This design was run with modified .lib files in place of the original ASAP7 PDK's. Gate delays, capacitances and power were changed (see the excerpt below), so these are not the results of the original ASAP7. The PDK's .lef, .gds and wire RC files are unchanged.

### src/rtl/uart_cmd_ctrl.sv
// Host command decoder: turns uart_rx opcode/argument bytes into tpu_bridge ctrl_* strobes
// and streams MLP status / accumulator bytes back to uart_tx over valid/ready.
//
// state   | meaning
// S_IDLE  | waiting for an opcode byte
// S_ARG1  | waiting for first argument byte (weight byte or activation lo)
// S_ARG2  | waiting for activation hi byte
// S_EXEC  | command issued; response (if any) snapshotted here
// S_TX    | presenting response bytes to uart_tx
module uart_cmd_ctrl #(
  parameter int unsigned TIMEOUT_CYCLES = 1000000,
  parameter logic [7:0]  ERR_BYTE       = 8'hEE
) (
  input  logic               clk,
  input  logic               rst_n,
  input  logic               rx_valid,
  input  logic [7:0]         rx_data,
  output logic               tx_valid,
  input  logic               tx_ready,
  output logic [7:0]         tx_data,
  output logic               ctrl_wf_push_col0,
  output logic               ctrl_wf_push_col1,
  output logic [7:0]         ctrl_wf_data_in,
  output logic               ctrl_wf_reset,
  output logic               ctrl_init_act_valid,
  output logic [15:0]        ctrl_init_act_data,
  output logic               ctrl_start_mlp,
  output logic               ctrl_weights_ready,
  input  logic [2:0]         mlp_state,
  input  logic [4:0]         mlp_cycle_cnt,
  input  logic signed [31:0] mlp_acc0,
  output logic               rx_overrun
);

  localparam int unsigned   TW      = $clog2(TIMEOUT_CYCLES + 1);
  localparam logic [TW-1:0] TMO_MAX = TW'(TIMEOUT_CYCLES);

  typedef enum logic [2:0] {S_IDLE, S_ARG1, S_ARG2, S_EXEC, S_TX} state_t;

  state_t        state_q, state_d;
  logic [7:0]    op_q, op_d, lo_q, lo_d;
  logic [TW-1:0] tmo_q, tmo_d;
  logic [1:0]    idx_q, idx_d, last_q, last_d;
  logic [31:0]   resp_q, resp_d;
  logic          err_q, err_d;
  logic          push0_d, push1_d, wf_reset_d, act_valid_d, start_d, ready_d, ovr_d;
  logic [7:0]    wf_data_d;
  logic [15:0]   act_data_d;

  assign tx_valid = (state_q == S_TX);
  assign tx_data  = resp_q[8*idx_q +: 8];

  always_ff @(posedge clk) begin
    if (!rst_n) begin
      state_q             <= S_IDLE;
      op_q                <= '0;
      lo_q                <= '0;
      tmo_q               <= '0;
      idx_q               <= '0;
      last_q              <= '0;
      resp_q              <= '0;
      err_q               <= 1'b0;
      ctrl_wf_push_col0   <= 1'b0;
      ctrl_wf_push_col1   <= 1'b0;
      ctrl_wf_data_in     <= '0;
      ctrl_wf_reset       <= 1'b0;
      ctrl_init_act_valid <= 1'b0;
      ctrl_init_act_data  <= '0;
      ctrl_start_mlp      <= 1'b0;
      ctrl_weights_ready  <= 1'b0;
      rx_overrun          <= 1'b0;
    end else begin
      state_q             <= state_d;
      op_q                <= op_d;
      lo_q                <= lo_d;
      tmo_q               <= tmo_d;
      idx_q               <= idx_d;
      last_q              <= last_d;
      resp_q              <= resp_d;
      err_q               <= err_d;
      ctrl_wf_push_col0   <= push0_d;
      ctrl_wf_push_col1   <= push1_d;
      ctrl_wf_data_in     <= wf_data_d;
      ctrl_wf_reset       <= wf_reset_d;
      ctrl_init_act_valid <= act_valid_d;
      ctrl_init_act_data  <= act_data_d;
      ctrl_start_mlp      <= start_d;
      ctrl_weights_ready  <= ready_d;
      rx_overrun          <= ovr_d;
    end
  end

  always_comb begin
    state_d     = state_q;
    op_d        = op_q;
    lo_d        = lo_q;
    tmo_d       = tmo_q;
    idx_d       = idx_q;
    last_d      = last_q;
    resp_d      = resp_q;
    err_d       = err_q;
    push0_d     = 1'b0;
    push1_d     = 1'b0;
    wf_reset_d  = 1'b0;
    act_valid_d = 1'b0;
    start_d     = 1'b0;
    wf_data_d   = ctrl_wf_data_in;
    act_data_d  = ctrl_init_act_data;
    ready_d     = ctrl_weights_ready;
    ovr_d       = rx_overrun;

    case (state_q)
      S_IDLE: begin
        if (rx_valid) begin
          op_d  = rx_data;
          tmo_d = '0;
          err_d = 1'b0;
          // zero-argument commands act on the opcode cycle so strobes land with EXEC
          case (rx_data)
            8'h01, 8'h02, 8'h03: state_d = S_ARG1;
            8'h04: begin
              ready_d = 1'b1;
              state_d = S_EXEC;
            end
            8'h05: begin
              if (ctrl_weights_ready) start_d = 1'b1;
              else                    err_d   = 1'b1;
              state_d = S_EXEC;
            end
            8'h06, 8'h07: state_d = S_EXEC;
            8'h08: begin
              wf_reset_d = 1'b1;
              ready_d    = 1'b0;
              state_d    = S_EXEC;
            end
            default: begin
              err_d   = 1'b1;
              state_d = S_EXEC;
            end
          endcase
        end
      end
      S_ARG1, S_ARG2: begin
        if (rx_valid) begin
          tmo_d = '0;
          if (state_q == S_ARG1 && op_q == 8'h03) begin
            lo_d    = rx_data;
            state_d = S_ARG2;
          end else begin
            state_d = S_EXEC;
            if (op_q == 8'h01) begin
              push0_d   = 1'b1;
              wf_data_d = rx_data;
            end else if (op_q == 8'h02) begin
              push1_d   = 1'b1;
              wf_data_d = rx_data;
            end else begin
              act_valid_d = 1'b1;
              act_data_d  = {rx_data, lo_q};
            end
          end
        end else if (tmo_q == TMO_MAX) begin
          state_d = S_IDLE;
          tmo_d   = '0;
        end else begin
          tmo_d = tmo_q + 1'b1;
        end
      end
      S_EXEC: begin
        if (rx_valid) ovr_d = 1'b1;
        idx_d = '0;
        if (err_q) begin
          resp_d  = {24'd0, ERR_BYTE};
          last_d  = 2'd0;
          state_d = S_TX;
        end else if (op_q == 8'h06) begin
          resp_d  = {24'd0, mlp_state, mlp_cycle_cnt};
          last_d  = 2'd0;
          state_d = S_TX;
        end else if (op_q == 8'h07) begin
          resp_d  = mlp_acc0;
          last_d  = 2'd3;
          state_d = S_TX;
        end else begin
          state_d = S_IDLE;
        end
      end
      S_TX: begin
        if (rx_valid) ovr_d = 1'b1;
        if (tx_ready) begin
          if (idx_q == last_q) state_d = S_IDLE;
          else                 idx_d   = idx_q + 1'b1;
        end
      end
      default: state_d = S_IDLE;
    endcase
  end

endmodule

### config.mk
export PLATFORM = asap7
export DESIGN_NAME = uart_cmd_ctrl
export DESIGN_NICKNAME = d
export VERILOG_FILES = /design/src/rtl/uart_cmd_ctrl.sv
export SDC_FILE = /design/constraint.sdc
export NUM_CORES = 1
export LEC_CHECK = 0
export BC_NLDM_LIB_FILES = /design/modified/asap7sc7p5t_AO_RVT_FF_nldm_211120.lib /design/modified/asap7sc7p5t_INVBUF_RVT_FF_nldm_220122.lib /design/modified/asap7sc7p5t_OA_RVT_FF_nldm_211120.lib /design/modified/asap7sc7p5t_SIMPLE_RVT_FF_nldm_211120.lib /design/modified/asap7sc7p5t_SEQ_RVT_FF_nldm_220123.lib
export BUFFER_PORTS_ARGS = -buffer_cell BUFx2_ASAP7_75t_R
export CAP_MARGIN = 20
export CORE_MARGIN = 2.5
export CORE_UTILIZATION = 30
export CORNER = BC
export DETAILED_ROUTE_END_ITERATION = 8
export PLACE_DENSITY = 0.49
export SYNTH_ARGS = -nofsm -noshare
export SYNTH_HDL_FRONTEND = slang
export SYNTH_SLANG_ARGS = --single-unit
### constraint.sdc
# times in ps, capacitances in fF
create_clock -name clk -period 460 [get_ports clk]
set_input_delay 0 -clock clk [delete_from_list [all_inputs] [get_ports clk]]
set_output_delay 0 -clock clk [all_outputs]
set_load 0.5 [all_outputs]
### asap7_excerpts/config.mk
# Excerpt of asap7/config.mk
# A value set with ?= is a default, which the design's own settings replace.
export DONT_USE_CELLS          = *x1p*_ASAP7* *xp*_ASAP7*
export DONT_USE_CELLS          += SDF* ICG*
export IO_PLACER_H             ?= M4
export IO_PLACER_V             ?= M5
export MIN_ROUTING_LAYER       ?= M2
export MIN_CLK_ROUTING_LAYER   ?= M4
export MAX_ROUTING_LAYER       ?= M7
### asap7_excerpts/tech.lef
# Excerpt of asap7/lef/asap7_tech_1x_201209.lef
LAYER M1
  TYPE ROUTING ;
  DIRECTION VERTICAL ;
  PITCH 0.036 ;
  WIDTH 0.018 ;
END M1
LAYER M2
  TYPE ROUTING ;
  DIRECTION HORIZONTAL ;
  WIDTH 0.018 ;
  PITCH 0.045 0.036 ;
END M2
LAYER M3
  TYPE ROUTING ;
  DIRECTION VERTICAL ;
  PITCH 0.036 ;
  WIDTH 0.018 ;
END M3
LAYER M4
  TYPE ROUTING ;
  DIRECTION HORIZONTAL ;
  PITCH 0.048 ;
  WIDTH 0.024 ;
END M4
LAYER M5
  TYPE ROUTING ;
  DIRECTION VERTICAL ;
  PITCH 0.048 ;
  WIDTH 0.024 ;
END M5
LAYER M6
  TYPE ROUTING ;
  DIRECTION HORIZONTAL ;
  PITCH 0.064 ;
  WIDTH 0.032 ;
END M6
LAYER M7
  TYPE ROUTING ;
  DIRECTION VERTICAL ;
  PITCH 0.064 ;
  WIDTH 0.032 ;
  TYPE ROUTING ;
  DIRECTION VERTICAL ;
END M7
# Excerpt of asap7/lef/asap7sc7p5t_28_R_1x_220121a.lef
SITE asap7sc7p5t
  CLASS CORE ;
  SIZE 0.054 BY 0.270 ;
END asap7sc7p5t
### asap7_excerpts/setRC.tcl
# Excerpt of asap7/setRC.tcl
# Resistance in kohm and capacitance in fF, per um of wire. Final timing uses extracted values instead.
set_layer_rc -layer M2 -resistance 4.62311E-02 -capacitance 1.84542E-01
set_layer_rc -layer M3 -resistance 3.63251E-02 -capacitance 1.53955E-01
set_layer_rc -layer M4 -resistance 2.03083E-02 -capacitance 1.89434E-01
set_layer_rc -layer M5 -resistance 1.93005E-02 -capacitance 1.71593E-01
set_layer_rc -layer M6 -resistance 1.18619E-02 -capacitance 1.76146E-01
set_layer_rc -layer M7 -resistance 1.25311E-02 -capacitance 1.47030E-01
set_wire_rc -signal -resistance 3.23151E-02 -capacitance 1.73323E-01
set_wire_rc -clock -resistance 5.13971E-02 -capacitance 1.44549E-01
### asap7_excerpts/modified/cells.lib
/* modified .lib (not the original values) */
/* An excerpt, not the whole library; the values are the modified ones that the flow read. Cells:
   for some kinds of gate, the type with the most total area after synthesis of the first run. Some
   cells of the worst setup path after layout of the first run are included. Delay tables are given
   for some arcs of that path, cut to the rows and columns near its slews and loads. Where several
   tables fit an arc's edges, the slowest sets its delay; tables that set no delay on this path are
   left out. Further tables are examples, with their first few index points only. Units and nominal
   conditions, the same in each file, are given once. Other cells, attributes and tables are
   omitted. */
/* /design/modified/asap7sc7p5t_AO_RVT_FF_nldm_211120.lib (modified) */
library (asap7sc7p5t_AO_RVT_FF_nldm_211120) {
  delay_model : table_lookup;
  capacitive_load_unit (1,ff);
  leakage_power_unit : "1pW";
  time_unit : "1ps";
  voltage_unit : "1V";
  nom_voltage : 0.77;
  lu_table_template (delay_template_7x7_x1) {
    variable_1 : input_net_transition;
    variable_2 : total_output_net_capacitance;
  }
  cell (AO21x1_ASAP7_75t_R) {
    area : 0.08748;
    leakage_power () {
      value : 164.85;
    }
    pin (Y) {
      direction : output;
      function : "(A1 * A2) + (B)";
      timing () {
        related_pin : "B";
        timing_sense : positive_unate;
        timing_type : combinational;
        when : "(!A1 * A2)";
        cell_fall (delay_template_7x7_x1) {
          index_1 ("10, 20");
          index_2 ("1.44, 2.88");
          values ( \
            "18.1025, 21.8459", \
            "20.1917, 23.9577" \
          );
        }
      }
    }
    pin (A1) {
      direction : input;
      capacitance : 0.75641;
    }
    pin (A2) {
      direction : input;
      capacitance : 0.773691;
    }
    pin (B) {
      direction : input;
      capacitance : 0.774045;
    }
  }
}
/* /design/modified/asap7sc7p5t_INVBUF_RVT_FF_nldm_220122.lib (modified) */
library (asap7sc7p5t_INVBUF_RVT_FF_nldm_211120) {
  lu_table_template (delay_template_7x7_x1) {
    variable_1 : input_net_transition;
    variable_2 : total_output_net_capacitance;
  }
  cell (BUFx2_ASAP7_75t_R) {
    area : 0.0729;
    leakage_power () {
      value : 133.077;
    }
    pin (Y) {
      direction : output;
      function : "A";
      timing () {
        related_pin : "A";
        timing_sense : positive_unate;
        timing_type : combinational;
        cell_fall (delay_template_7x7_x1) {
          index_1 ("5, 10, 20, 40");
          index_2 ("1.44, 2.88, 5.76");
          values ( \
            "13.5291, 15.7616, 19.6152", \
            "15.1833, 17.4176, 21.2416", \
            "18.3402, 20.5832, 24.41", \
            "23.1422, 25.5159, 29.4732" \
          );
        }
      }
    }
    pin (A) {
      direction : input;
      capacitance : 0.600124;
    }
  }
  cell (INVx1_ASAP7_75t_R) {
    area : 0.04374;
    leakage_power () {
      value : 64.2539;
    }
    pin (Y) {
      direction : output;
      function : "!A";
      timing () {
        related_pin : "A";
        timing_sense : negative_unate;
        timing_type : combinational;
        cell_fall (delay_template_7x7_x1) {
          index_1 ("80, 160");
          index_2 ("5.76, 11.52, 23.04");
          values ( \
            "40.9709, 60.9902, 92.1342", \
            "52.7203, 79.8542, 120.349" \
          );
        }
      }
    }
    pin (A) {
      direction : input;
      capacitance : 0.676879;
    }
  }
}
/* /design/modified/asap7sc7p5t_OA_RVT_FF_nldm_211120.lib (modified) */
library (asap7sc7p5t_OA_RVT_FF_nldm_211120) {
  lu_table_template (delay_template_7x7_x1) {
    variable_1 : input_net_transition;
    variable_2 : total_output_net_capacitance;
  }
  power_lut_template (power_template_7x7_x1) {
    variable_1 : input_transition_time;
    variable_2 : total_output_net_capacitance;
  }
  cell (OA211x2_ASAP7_75t_R) {
    area : 0.11664;
    leakage_power () {
      value : 140.634;
    }
    pin (Y) {
      direction : output;
      function : "(A1 * B * C) + (A2 * B * C)";
      timing () {
        related_pin : "C";
        timing_sense : positive_unate;
        timing_type : combinational;
        when : "(A1 * A2 * B)";
        cell_fall (delay_template_7x7_x1) {
          index_1 ("40, 80, 160");
          index_2 ("1.44, 2.88");
          values ( \
            "37.4842, 40.2918", \
            "49.0608, 52.048", \
            "65.8668, 69.1531" \
          );
        }
      }
      internal_power () {
        related_pin : "C";
        when : "(!A1 * A2 * B)";
        rise_power (power_template_7x7_x1) {
          index_1 ("5, 10, 20");
          index_2 ("1.44, 2.88");
          values ( \
            "0.14996, 0.15388", \
            "0.148569, 0.152357", \
            "0.146843, 0.150043" \
          );
        }
      }
    }
    pin (A1) {
      direction : input;
      capacitance : 0.595283;
    }
    pin (A2) {
      direction : input;
      capacitance : 0.627461;
    }
    pin (B) {
      direction : input;
      capacitance : 0.480719;
    }
    pin (C) {
      direction : input;
      capacitance : 0.491987;
    }
  }
}
/* /design/modified/asap7sc7p5t_SIMPLE_RVT_FF_nldm_211120.lib (modified) */
library (asap7sc7p5t_SIMPLE_RVT_FF_nldm_250407) {
  lu_table_template (delay_template_7x7) {
    variable_1 : input_net_transition;
    variable_2 : total_output_net_capacitance;
  }
  power_lut_template (power_template_7x7) {
    variable_1 : input_transition_time;
    variable_2 : total_output_net_capacitance;
  }
  cell (AND2x2_ASAP7_75t_R) {
    area : 0.08748;
    cell_leakage_power : 150.793;
    leakage_power () {
      value : 150.793;
    }
    pin (Y) {
      direction : output;
      function : "(A * B)";
      timing () {
        related_pin : "A";
        timing_sense : positive_unate;
        timing_type : combinational;
        cell_rise (delay_template_7x7) {
          index_1 ("5, 10, 20");
          index_2 ("1.44, 2.88");
          values ( \
            "9.96866, 11.6756", \
            "10.634, 12.3393", \
            "11.8215, 13.5359" \
          );
        }
      }
    }
    pin (A) {
      direction : input;
      capacitance : 0.605114;
    }
    pin (B) {
      direction : input;
      capacitance : 0.617402;
    }
  }
  cell (NAND2x1_ASAP7_75t_R) {
    area : 0.08748;
    cell_leakage_power : 173.064;
    leakage_power () {
      value : 173.064;
    }
    pin (Y) {
      direction : output;
      function : "(!A) + (!B)";
      timing () {
        related_pin : "A";
        timing_sense : negative_unate;
        timing_type : combinational;
        cell_rise (delay_template_7x7) {
          index_1 ("5, 10");
          index_2 ("0.72, 1.44, 2.88");
          values ( \
            "8.29779, 10.4402, 14.6048", \
            "10.0516, 12.2068, 16.3997" \
          );
        }
      }
      internal_power () {
        related_pin : "B";
        rise_power (power_template_7x7) {
          index_1 ("5, 10, 20");
          index_2 ("0.72, 1.44, 2.88");
          values ( \
            "0.217553, 0.237856, 0.256433", \
            "0.198421, 0.216036, 0.236525", \
            "0.191658, 0.202196, 0.216333" \
          );
        }
      }
    }
    pin (A) {
      direction : input;
      capacitance : 1.20846;
    }
    pin (B) {
      direction : input;
      capacitance : 1.21022;
    }
  }
  cell (NOR2x1_ASAP7_75t_R) {
    area : 0.08748;
    cell_leakage_power : 114.224;
    leakage_power () {
      value : 114.224;
    }
    pin (Y) {
      direction : output;
      function : "(!A * !B)";
      timing () {
        related_pin : "A";
        timing_sense : negative_unate;
        timing_type : combinational;
        cell_rise (delay_template_7x7) {
          index_1 ("5, 10, 20");
          index_2 ("0.72, 1.44");
          values ( \
            "7.61952, 9.74092", \
            "8.98815, 11.1773", \
            "10.7514, 13.3614" \
          );
        }
      }
    }
    pin (A) {
      direction : input;
      capacitance : 1.00228;
    }
    pin (B) {
      direction : input;
      capacitance : 1.01585;
    }
  }
  cell (OR2x2_ASAP7_75t_R) {
    area : 0.08748;
    cell_leakage_power : 185.83;
    leakage_power () {
      value : 185.83;
    }
    pin (Y) {
      direction : output;
      function : "(A) + (B)";
      timing () {
        related_pin : "A";
        timing_sense : positive_unate;
        timing_type : combinational;
        cell_rise (delay_template_7x7) {
          index_1 ("5, 10");
          index_2 ("1.44, 2.88, 5.76");
          values ( \
            "12.1411, 14.1431, 17.6724", \
            "13.4677, 15.4646, 19.0004" \
          );
        }
      }
    }
    pin (A) {
      direction : input;
      capacitance : 0.775061;
    }
    pin (B) {
      direction : input;
      capacitance : 0.772257;
    }
  }
  cell (XOR2x2_ASAP7_75t_R) {
    area : 0.16038;
    cell_leakage_power : 351.716;
    leakage_power () {
      value : 351.716;
    }
    pin (Y) {
      direction : output;
      function : "(A * !B) + (!A * B)";
      timing () {
        related_pin : "A";
        timing_sense : non_unate;
        timing_type : combinational;
        cell_rise (delay_template_7x7) {
          index_1 ("5, 10");
          index_2 ("1.44, 2.88, 5.76");
          values ( \
            "19.4808, 21.6611, 25.3725", \
            "20.7183, 22.902, 26.6127" \
          );
        }
      }
    }
    pin (A) {
      direction : input;
      capacitance : 1.29457;
    }
    pin (B) {
      direction : input;
      capacitance : 1.40626;
    }
  }
}
/* /design/modified/asap7sc7p5t_SEQ_RVT_FF_nldm_220123.lib (modified) */
library (asap7sc7p5t_SEQ_RVT_FF_nldm_220123) {
  lu_table_template (delay_template_7x7) {
    variable_1 : input_net_transition;
    variable_2 : total_output_net_capacitance;
  }
  power_lut_template (passive_power_template_7x1) {
    variable_1 : input_transition_time;
  }
  cell (DFFHQNx1_ASAP7_75t_R) {
    area : 0.2916;
    leakage_power () {
      value : 265.228;
    }
    pin (QN) {
      direction : output;
      function : "IQN";
      timing () {
        related_pin : "CLK";
        timing_sense : non_unate;
        timing_type : rising_edge;
        cell_rise (delay_template_7x7) {
          index_1 ("10, 20, 40, 80");
          index_2 ("5.76, 11.52, 23.04, 46.08");
          values ( \
            "67.0437, 87.1677, 125.465, 201.427", \
            "70.2939, 90.3997, 128.709, 204.683", \
            "74.9671, 95.0727, 133.387, 209.349", \
            "81.0481, 101.141, 139.471, 215.431" \
          );
        }
      }
    }
    pin (CLK) {
      direction : input;
      capacitance : 0.51157;
      internal_power () {
        when : "(!D * !QN)";
        fall_power (passive_power_template_7x1) {
          index_1 ("5, 10, 20");
          values ( \
            "0.766435, 0.760248, 0.754742" \
          );
        }
      }
    }
    pin (D) {
      direction : input;
      capacitance : 0.608923;
    }
    ff (IQN,IQNN) {
      clocked_on : "CLK";
      next_state : "!D";
    }
  }
}
Results with the modified .lib:
Use of the excerpt's cells after synthesis of the first run.
Cells by type: DFFHQNx1 (count 106, area 30.910 sq um); OA211x2 (count 53, area 6.182 sq um); NAND2x1 (count 51, area 4.461 sq um); AND2x2 (count 44, area 3.849 sq um); INVx1 (count 61, area 2.668 sq um); BUFx2 (count 33, area 2.406 sq um); NOR2x1 (count 21, area 1.837 sq um); OR2x2 (count 21, area 1.837 sq um); AO21x1 (count 20, area 1.750 sq um); XOR2x2 (count 4, area 0.642 sq um); other types (25) (count 159, area 18.371 sq um); total (count 573, area 74.912 sq um).

Slew, load and delay along the final worst setup path of the first run. Loads are pin plus wire capacitance. Wire resistance can move a delay away from a plain table lookup.

Path type: register to output. Clock arrival at the launching flip-flop: 49.1 ps.

Arc by arc: DFFHQNx1 (arc CLK->QN, transitions rise->rise, input wire delay 0.0 ps, input slew 21.9 ps, output load 13.32 fF, arc delay 96.0 ps); INVx1 (arc A->Y, transitions rise->fall, input wire delay 1.5 ps, input slew 111.4 ps, output load 7.67 fF, arc delay 52.2 ps); OA211x2 (arc C->Y, transitions fall->fall, input wire delay 2.0 ps, input slew 74.2 ps, output load 0.83 fF, arc delay 46.1 ps); AO21x1 (arc B->Y, transitions fall->fall, input wire delay 0.1 ps, input slew 10.7 ps, output load 1.82 fF, arc delay 19.1 ps); BUFx2 (arc A->Y, transitions fall->fall, input wire delay 0.4 ps, input slew 14.3 ps, output load 0.83 fF, arc delay 15.6 ps).

Data arrival time: 282.2 ps. Data required time: 460.0 ps. Setup slack: 177.8 ps.

Results with the modified .lib:
==> key figures, run 1 <==
Outcome
  – Status: finished, final reports clean

Power and ir drop
  – Seq pwr share: 49.2%
  – Static leakage: just over 0.1 uW
  – Comb power frac: between 30% and 40%
  – Clock share of power: 19.9%
  – Worst vdd ir: 0.00274 V
  – Internal power: around 640 uW
  – Pwr dens: 10100 nW/um^2
  – Sw frac: between 30% and 40%
  – Overall power: 960 uW
  – P_sw: between 300 and 400 uW

Placed design
  – Global placement routability congestion: around 0.51
  – DP Area: ~80 sq um
  – DP HPWL: 1.25 mm
  – PortBufs: 91

Synth
  – Yosys top cell area share: roughly two fifths
  – Yosys cell types: 35
  – Syn Inst Count: 573
  – Seq/Total Area, Yosys: 41.3%
  – Synthesized area: 74.9 sq um
  – Number of synthesized register bits: 106
  – Top cells by area, synth: DFFHQNx1 41%, OA211x2 8.3%, NAND2x1 6.0%
  – Avg Inst Size Synth: 0.131 sq um
  – Post-Syn Nets: around 630
  – Synth area leader: DFFHQNx1
  – Synth Warn #: 1

CTS
  – Latest clock arrival within the worst-skew pair: 52 ps
  – Clk sinks: 106
  – CTS H-tree depth: 3
  – Max clock buf depth: 2
  – Worst-path clk slew: roughly 24 ps
  – CTS tree: done
  – CTS Buf Count: 9
  – Post_cts resized: 0
  – Clk Tree Root Cell: BUFx4

STA
  – Slew of the pin with the lowest slew margin: about 160 ps
  – Final setup violation count: 0
  – Final period util: just over 60%
  – Unrepaired setup endpoints after global routing: false
  – Setup TNS: 0 ps
  – Clock Skews: 4.39 ps
  – Fmax: 3540 MHz
  – Final Hold Vio Count: 0
  – Slew Viols, Final: 0
  – Slew headroom: 48.5%
  – Min cycle time layout: 282 ps

Final layout
  – Final Net Count: 842
  – Multi-input gate area: 38.2 sq um
  – Ant diodes: 0
  – Share of layout cells above drive strength 1: 53.5%
  – Design Area, Final: ~95 sq um
  – Layout fillers: 1209
  – P&R area growth vs syn: 26.4%
  – Register area: around 30 sq um

Critical path
  – Worst r2r path cells: 7
  – Crit path max fanout: 13
  – Crit path arrival time: 282 ps
  – Crit path required time: 460 ps
  – CP Launch Type: register
  – WP depth: 4
  – Largest delay share family, worst path: flip-flops
  – Worst Setup End Kind: output port
  – Crit-path slowest cell: DFFHQNx1
  – Critical path buffer and inverter count: 2
  – WS Path Type: register to output port
  – Worst path max stage delay: 96 ps
  – Crit path cell chain: INVx1 > OA211x2 > AO21x1 > BUFx2

Floorplanning
  – Rows: 57
  – Core area: about 240 sq um
  – Starting density of the core: 31.0%
  – Die Y: roughly 21 microns
  – # IOs: 92
  – Die width: 20.8 microns
  – Die area: 433 sq um

Routing
  – DRC Markers: 0
  – Vias/cell: 6.35
  – Drt total wl: 1.81 mm
  – Router iterations before antenna repair: 4
  – Average wire per standard cell: approximately 2.0 microns
  – 1st-iter DRT viols: 103
  – Remaining antenna violation count: 0
  – Vias: 5768

GRT
  – Total track usage: under 10%
  – Grt total ovfl: 0
  – Largest net degree at the start of global routing: around 80
  – Vias in the first global route: between 5000 and 6000
  – Global-route wire length before repair: 2.81 mm

Min path
  – Min-Delay Path Class: input port to register
  – Worst hold path depth: 6

Flow run
  – MaxCap Viol Count: 0
[kinds of logic (layout without fill, tap and decap cells)]
group	Yosys count	after routing	synth area share [%]
simple gates	209	209	26.0
compound gates	148	148	23.2
flops	106	106	41.3
buf+inv	102	324	7.79
xor+xnor	8	8	1.73
[per-layer routing]
metal	routed length (microns)	track usage [%]	up-vias
M6	0	0	0
M5	63	1.38	0
M7	0	0	-
M1	-	-	2387
M2	751	11.2	3072
M4	171	2.39	58
M3	827	9.40	251
[power groups by stage]
stage	Sequential (uW)	Clock (uW)	Combinational, uW
after floorplan	477	0	233
after global placement	488	0	271
after detailed placement	489	0	272
after CTS	473	194	299
after global routing	475	203	315
final	473	191	296
[worst paths after layout]
path                                           to    startpoint  slack, ps
worst max-delay path                   tx_data[6]      idx_q[0]        178
worst min register to register  ctrl_wf_push_col1       op_q[0]         51
worst min-delay path                   resp_q[12]  mlp_acc0[12]          2
worst max register to register         resp_q[25]    state_q[0]        206
[cells in the final DEF, fill, tap and decap left out, types with 9 or more instances in the layout]
cell	instances
NOR2x1	21
OR4x1	10
OAI21x1	23
OA21x2	31
OR3x1	11
NAND2x1	51
BUFx2	244
OR2x2	21
DFFHQNx1	106
OA211x2	53
AND3x1	27
INVx1	61
AO21x1	20
AND2x2	44
BUFx4	9
[synth_stat cells]
master / number
AND2x2: 44
AND3x1: 27
AND4x1: 7
AND5x1: 3
AND5x2: 1
AO211x2: 3
AO21x1: 20
AO22x1: 1
AO31x2: 1
AO32x1: 3
AOI211x1: 1
AOI21x1: 5
AOI221x1: 7
BUFx2: 33
BUFx3: 3
BUFx4f: 2
BUFx6f: 1
DFFHQNx1: 106
INVx1: 61
INVx2: 2
NAND2x1: 51
NAND3x1: 4
NOR2x1: 21
NOR3x1: 3
OA211x2: 53
OA21x2: 31
OAI21x1: 23
OR2x2: 21
OR3x1: 11
OR3x2: 1
OR4x1: 10
OR5x1: 5
XNOR2x1: 1
XNOR2x2: 3
XOR2x2: 4
[tightest hold or removal path: stages]
cell,delay (ps)
BUFx2,11
BUFx2,12
BUFx2,12
AND2x2,9
BUFx2,12
OA21x2,15
[flip-flops by register name, summed over array words and instances (netlist names)]
signal and cells:
rx_overrun 1, state_q 3, ctrl_init_act_valid 1, lo_q 8, ctrl_wf_data_in 8, resp_q 32, ctrl_wf_push_col1 1, ctrl_weights_ready 1
last_q 1, idx_q 2, ctrl_wf_reset 1, err_q 1, op_q 8, ctrl_init_act_data 16, ctrl_wf_push_col0 1, ctrl_start_mlp 1
tmo_q 20
[final cells by class]
cell class	instances	share of cell area, %
Multi-Input combinational cell	365	40.3
Sequential cell	106	32.7
Timing Repair Buffer	245	18.9
Tap cell	114	3.51
Inverter	63	2.94
Clock buffer	12	1.31
Clock inverter	4	0.339
[stage by stage]
stage | utilization (%) | setup slack [ps] | cells | hold slack (ps)
floorplan | - | 218 | 573 | 5.38
global placement | 33.9 | 172 | 742 | 20.1
detailed placement | 33.9 | 167 | 742 | 20.5
CTS | 39.0 | 179 | 904 | 0.0515
global route | 39.1 | 166 | 909 | 0.0250
finish | 39.1 | 178 | 909 | 1.59
[what timing repair did]
action / 4_1_cts / 5_1_grt
hold endpoints to repair: 74 / 5
setup buffers: 0 / 0
hold buffers: 146 / 5
No activity file was read; power rests on OpenSTA's default activity.
==> run 2, diff against run 1 <==
Settings changed: ABC_AREA set to 1.
Clock period 460 ps to 280 ps, I/O delays scaled along.
Results with the modified .lib:
==> key figures, run 2 <==
CTS
  – CTS tree: done
  – CTS H-tree depth: 3
  – Worst-path clk slew: 26 ps
  – Max clock buf depth: 2
  – Clk Tree Root Cell: BUFx4
  – CTS Buf Count: 9
  – Clk sinks: 106
  – Latest clock arrival within the worst-skew pair: 54 ps

GRT
  – Grt total ovfl: 0
  – Total track usage: about 5.2%
  – Global-route wire length before repair: about 3.2 mm
  – Vias in the first global route: 6570
  – Largest net degree at the start of global routing: 30

Routing
  – M2 Wirelength: between 700 and 800 microns
  – Remaining antenna violation count: 0
  – M3 WL: approximately 970 microns
  – Vias: 6645
  – DRC Markers: 0
  – M4 wire len: about 180 microns
  – Vias/cell: 6.22
  – 1st-iter DRT viols: 112
  – Average wire per standard cell: ~1.9 microns
  – Router iterations before antenna repair: 4
  – Drt total wl: between 1.5 and 2 mm

STA
  – Slew Viols, Final: 0
  – Clock Skews: between 5 and 6 ps
  – Unrepaired setup endpoints after global routing: false
  – Final period util: 90.3%
  – Slew of the pin with the lowest slew margin: ~120 ps
  – Setup WS post-layout: 27.2 ps
  – Final setup violation count: 0
  – Setup TNS: 0 ps
  – Fmax: 3960 MHz
  – Slew headroom: 62.3%
  – Final Hold Vio Count: 1
  – Worst hold slack: -1.13 ps
  – Min cycle time layout: 253 ps

Synth
  – Syn Inst Count: 681
  – Yosys cell types: 27
  – Post-Syn Nets: 733
  – Yosys top cell area share: 38.3%
  – Post-synth top flop: DFFHQNx1
  – Number of synthesized register bits: 106
  – Top cells by area, synth: DFFHQNx1 38%, AND3x1 7.1%, AO21x1 6.5%
  – Seq/Total Area, Yosys: 38.3%
  – Synth area leader: DFFHQNx1
  – Synth top cells by count: 108 x INVx1, 106 x DFFHQNx1, 66 x AND3x1
  – Ys async rst share: 0%
  – Avg Inst Size Synth: 0.119 sq um
  – Synthesized area: 80.8 sq um
  – Count leader, synth: INVx1
  – Synth Warn #: 1

Placed design
  – Global placement routability congestion: between 0.5 and 0.6
  – PortBufs: between 90 and 100
  – Setup WS pre-CTS: 41.8 ps
  – DP HPWL: 1.43 mm

Final layout
  – Ant diodes: 0
  – Multi-input gate area: 41.4 sq um
  – P&R area growth vs syn: 29.6%
  – Register area: roughly 31 sq um
  – Share of layout cells above drive strength 1: 42.3%
  – Commonest non-fill, non-tap cell in the layout: BUFx2
  – Most frequent cells in the layout: 278 x BUFx2, 108 x INVx1, 106 x DFFHQNx1, 66 x AND3x1, 60 x AO21x1
  – Biggest regs: resp_q: 32 flops, tmo_q: 20 flops, ctrl_init_act_data: 16 flops
  – Biggest register: resp_q
  – Post-layout util: 39.5%
  – Layout fillers: 1356
  – Final Net Count: about 1000
  – Flip-flop count of the largest register after layout: 32

Critical path
  – Worst Setup End Kind: output port
  – WS Path Type: register to output port
  – R2R Setup Slk: a little under 30 ps
  – Crit path required time: between 200 and 300 ps
  – CP Launch Type: register
  – Crit path arrival time: 253 ps
  – Critical R2R Capture: resp_q[15]
  – Worst r2r path cells: 7
  – Crit path max fanout: 20
  – R2r startpoint: state_q[0]

Outcome
  – Status: complete, but fails checks
  – Failing checks: negative hold slack

Floorplanning
  – Die width: 21.4 microns
  – Die area: 458 sq um
  – Core area: between 200 and 300 sq um
  – # IOs: 92
  – Starting density of the core: 30.5%
  – Die Y: 21.4 microns
  – Rows: 60

Power and ir drop
  – Static leakage: 0.113 uW
  – Pwr dens: 17500 nW/um^2
  – Worst vdd ir: roughly 0.0073 V

Min path
  – Worst hold path depth: 7
  – Hold Path End: state_q[2]
  – Min-Delay Path Class: input port to register
  – HP Start: tx_ready

Flow run
  – MaxCap Viol Count: 0
## run 2: per-stage QoR
| stage | instance area [sq um] | cells | power, uW |
|---|---|---|---|
| 2_1_floorplan | 80.8 | 681 | 1360 |
| 3_3_place_gp | 89.0 | 866 | 1480 |
| 3_5_place_dp | 89.0 | 866 | 1480 |
| 4_1_cts | 104 | 1059 | 1840 |
| 5_1_grt | 105 | 1068 | 1900 |
| 6_report | 105 | 1068 | 1830 |
## run 2: layer usage
layer  global-route usage, %  share of wire (%)
M7                         0                  0
M6                         0                  0
M5                      1.61                3.9
M4                      2.16                8.9
M3                      10.8                 48
M2                      10.8                 39
## run 2: final cells by class
cell class              count  share of cell area (%)
multi-input cells         419                    39.5
well taps                 120                    3.34
clock inverters             6                    1.04
repair buffers            292                    20.7
flip-flops and latches    106                    29.5
inverters                 115                    4.92
clock buffers              10                   0.947
## run 2: where the power goes
part           internal (uW)  leakage [uW]  total, uW  switching [uW]
combinational            276        0.0799        719             443
clock                    106       0.00229        329             223
sequential               723        0.0306        782            58.5
total                   1100         0.113       1830             724
## run 2: how the worst max path moves through the flow
stage	slack, ps	startpoint	cells past startpoint	to
global route	17	state_q[0]	7	resp_q[15]
finish	27	idx_q[0]	6	tx_data[1]
detailed placement	42	state_q[0]	6	resp_q[21]
CTS	27	idx_q[0]	6	tx_data[1]
global placement	47	op_q[2]	7	resp_q[29]
floorplan	63	state_q[0]	7	ctrl_wf_data_in[3]
## run 2: cell families (layout without fill, tap and decap cells)
kind of cell / after synthesis / after routing / share of synthesized area (%)
compound gates: 165 / 165 / 21.0
buf+inv: 156 / 423 / 10.5
xor+xnor: 7 / 7 / 1.39
simple gates: 247 / 247 / 28.8
flops: 106 / 106 / 38.3
## run 2: critical path, stage by stage (launching register included)
cell and delay [ps]:
DFFHQNx1 53, BUFx6f 23, INVx1 38, BUFx3 32
AO21x1 22, NAND2x1 13, BUFx2 14
## run 2: repair_timing
action                    CTS  global route
setup buffers               0             0
resized for setup           0             0
hold buffers              177             9
hold endpoints to repair   79            10
==> run 3, diff against run 2 <==
Settings changed: CORE_UTILIZATION 30 to 50, PLACE_DENSITY 0.49 to 0.73.
Results with the modified .lib:
==> key figures, run 3 (same netlist as run 2, synthesis figures left out) <==
Outcome
  – Status: finished, final reports clean

Critical path
  – Crit path cell chain: AND2x2 > AND3x1 > INVx1 > OA21x2 > BUFx2 > OA21x2 > BUFx2
  – Critical path buffer and inverter count: 3
  – Worst path max stage delay: 65 ps
  – CP Launch Type: register
  – Crit path max fanout: 13
  – Crit path arrival time: 291 ps
  – Largest delay share family, worst path: buffers and inverters
  – Crit path required time: 324 ps
  – Worst Setup End Kind: register
  – Crit-path slowest cell: DFFHQNx1
  – WS Path Type: register to register

Power and ir drop
  – Static leakage: 0.110 uW
  – Worst vdd ir: slightly below 0.005 V
  – Pwr dens: 18300 nW/um^2

Final layout
  – Post-layout util: 64.5%
  – Flip-flop count of the largest register after layout: 32
  – Ant diodes: 0
  – Most frequent cells in the layout: 249 x BUFx2, 108 x INVx1, 106 x DFFHQNx1, 66 x AND3x1, 60 x AO21x1
  – Commonest non-fill, non-tap cell in the layout: BUFx2
  – Final Net Count: 965
  – P&R area growth vs syn: 25.3%
  – Share of layout cells above drive strength 1: 40.3%
  – Biggest register: resp_q
  – Biggest regs: resp_q: 32 flops, tmo_q: 20 flops, ctrl_init_act_data: 16 flops
  – Design Area, Final: 101 sq um

Routing
  – M2 Wirelength: 648 microns
  – Drt total wl: 1.87 mm
  – 1st-iter DRT viols: 140
  – Vias: 6612
  – M4 wire len: roughly 190 microns
  – M3 WL: 963 microns
  – Remaining antenna violation count: 0
  – Average wire per standard cell: 1.85 microns
  – Router iterations before antenna repair: 4
  – Vias/cell: 6.55
  – DRC Markers: 0

Placed design
  – PortBufs: 91
  – DP HPWL: 1.25 mm
  – DP Area: between 80 and 90 sq um
  – Global placement routability congestion: 0.511
  – Setup WS pre-CTS: 42.6 ps

STA
  – Slew of the pin with the lowest slew margin: 173 ps
  – Slew headroom: 45.9%
  – Setup TNS: 0 ps
  – Min cycle time layout: 247 ps
  – Clock Skews: roughly 3.3 ps
  – Setup WS post-layout: around 33 ps
  – Final period util: 88.4%
  – Final setup violation count: 0
  – Slew Viols, Final: 0
  – Final Hold Vio Count: 0
  – Fmax: 4040 MHz
  – Unrepaired setup endpoints after global routing: false

CTS
  – CTS H-tree depth: 3
  – CTS Buf Count: 9
  – Post_cts resized: 0
  – Worst-path clk slew: approximately 22 ps
  – Latest clock arrival within the worst-skew pair: just over 50 ps
  – CTS tree: done
  – Clk Tree Root Cell: BUFx4
  – Max clock buf depth: 2
  – Clk sinks: 106

Min path
  – Min-Delay Path Class: input port to register

Floorplanning
  – Die area: 314 sq um
  – Die width: about 18 microns
  – Rows: 46
  – Starting density of the core: 51.5%
  – # IOs: 92
  – Die Y: 17.7 microns
  – Core area: 157 sq um

GRT
  – Largest net degree at the start of global routing: between 60 and 70
  – Grt total ovfl: 0
  – Total track usage: around 7%
  – Global-route wire length before repair: 3.01 mm
  – Vias in the first global route: approximately 6400

Flow run
  – MaxCap Viol Count: 0
==> run 3: cell types whose count changed in the layout (fill, tap and decap cells not counted), moves of 2 or more <==
cell | before | now
BUFx3 | 12 | 15
INVx6 | 2 | 0
BUFx2 | 278 | 249
BUFx12 | 0 | 2
BUFx6f | 3 | 0
==> run 3: what timing repair did <==
item / in CTS / in global routing
endpoints found under the hold margin: 78 / 0
hold buffers: 156 / 0
setup buffers: 0 / 0
==> run 3: through the flow <==
step	total power, uW	cells	hold slack (ps)
CTS	1850	1009	1.30
floorplan	1360	681	2.41
detailed placement	1470	838	19.4
global placement	1470	838	19.4
global route	1910	1009	0.409
finish	1850	1009	3.15
==> run 3: report_power, final <==
| part | switching, uW | internal [uW] |
|---|---|---|
| Sequential | 62.7 | 723 |
| Clock | 182 | 169 |
| Combinational | 436 | 275 |
==> run 3: final cells by class <==
cell class / count / area [sq um]
clock inverters: 1 / 0.0729
inverters: 115 / 5.15
multi-input cells: 419 / 41.4
fillers: 782 / 55.7
flip-flops and latches: 106 / 30.9
well taps: 92 / 2.68
clock buffers: 14 / 1.71
repair buffers: 262 / 19.3
==> run 3: worst min-delay path: stages <==
cell     delay [ps]
BUFx2            11
BUFx2            12
BUFx2            12
INVx1            18
NAND2x1           9
AND3x2            8
==> run 3: metal layers <==
| layer | up-vias | global-route usage, % | share of wire [%] |
|---|---|---|---|
| M1 | 2728 | - | - |
| M2 | 3444 | 14.0 | 35 |
| M3 | 360 | 15.3 | 51 |
| M4 | 80 | 2.80 | 10 |
| M5 | 0 | 2.40 | 3.7 |
| M6 | 0 | 0 | 0 |
| M7 | - | 0 | 0 |
==> run 3: worst paths after layout <==
| path | startpoint | endpoint | slack (ps) | cells past startpoint |
|---|---|---|---|---|
| hold reg to reg | op_q[4] | op_q[4] | 45 | 1 |
| setup reg to reg | state_q[1] | op_q[2] | 33 | 7 |
| hold / removal | rx_data[5] | ctrl_wf_data_in[5] | 3 | 6 |
| setup / recovery | state_q[1] | op_q[2] | 33 | 7 |
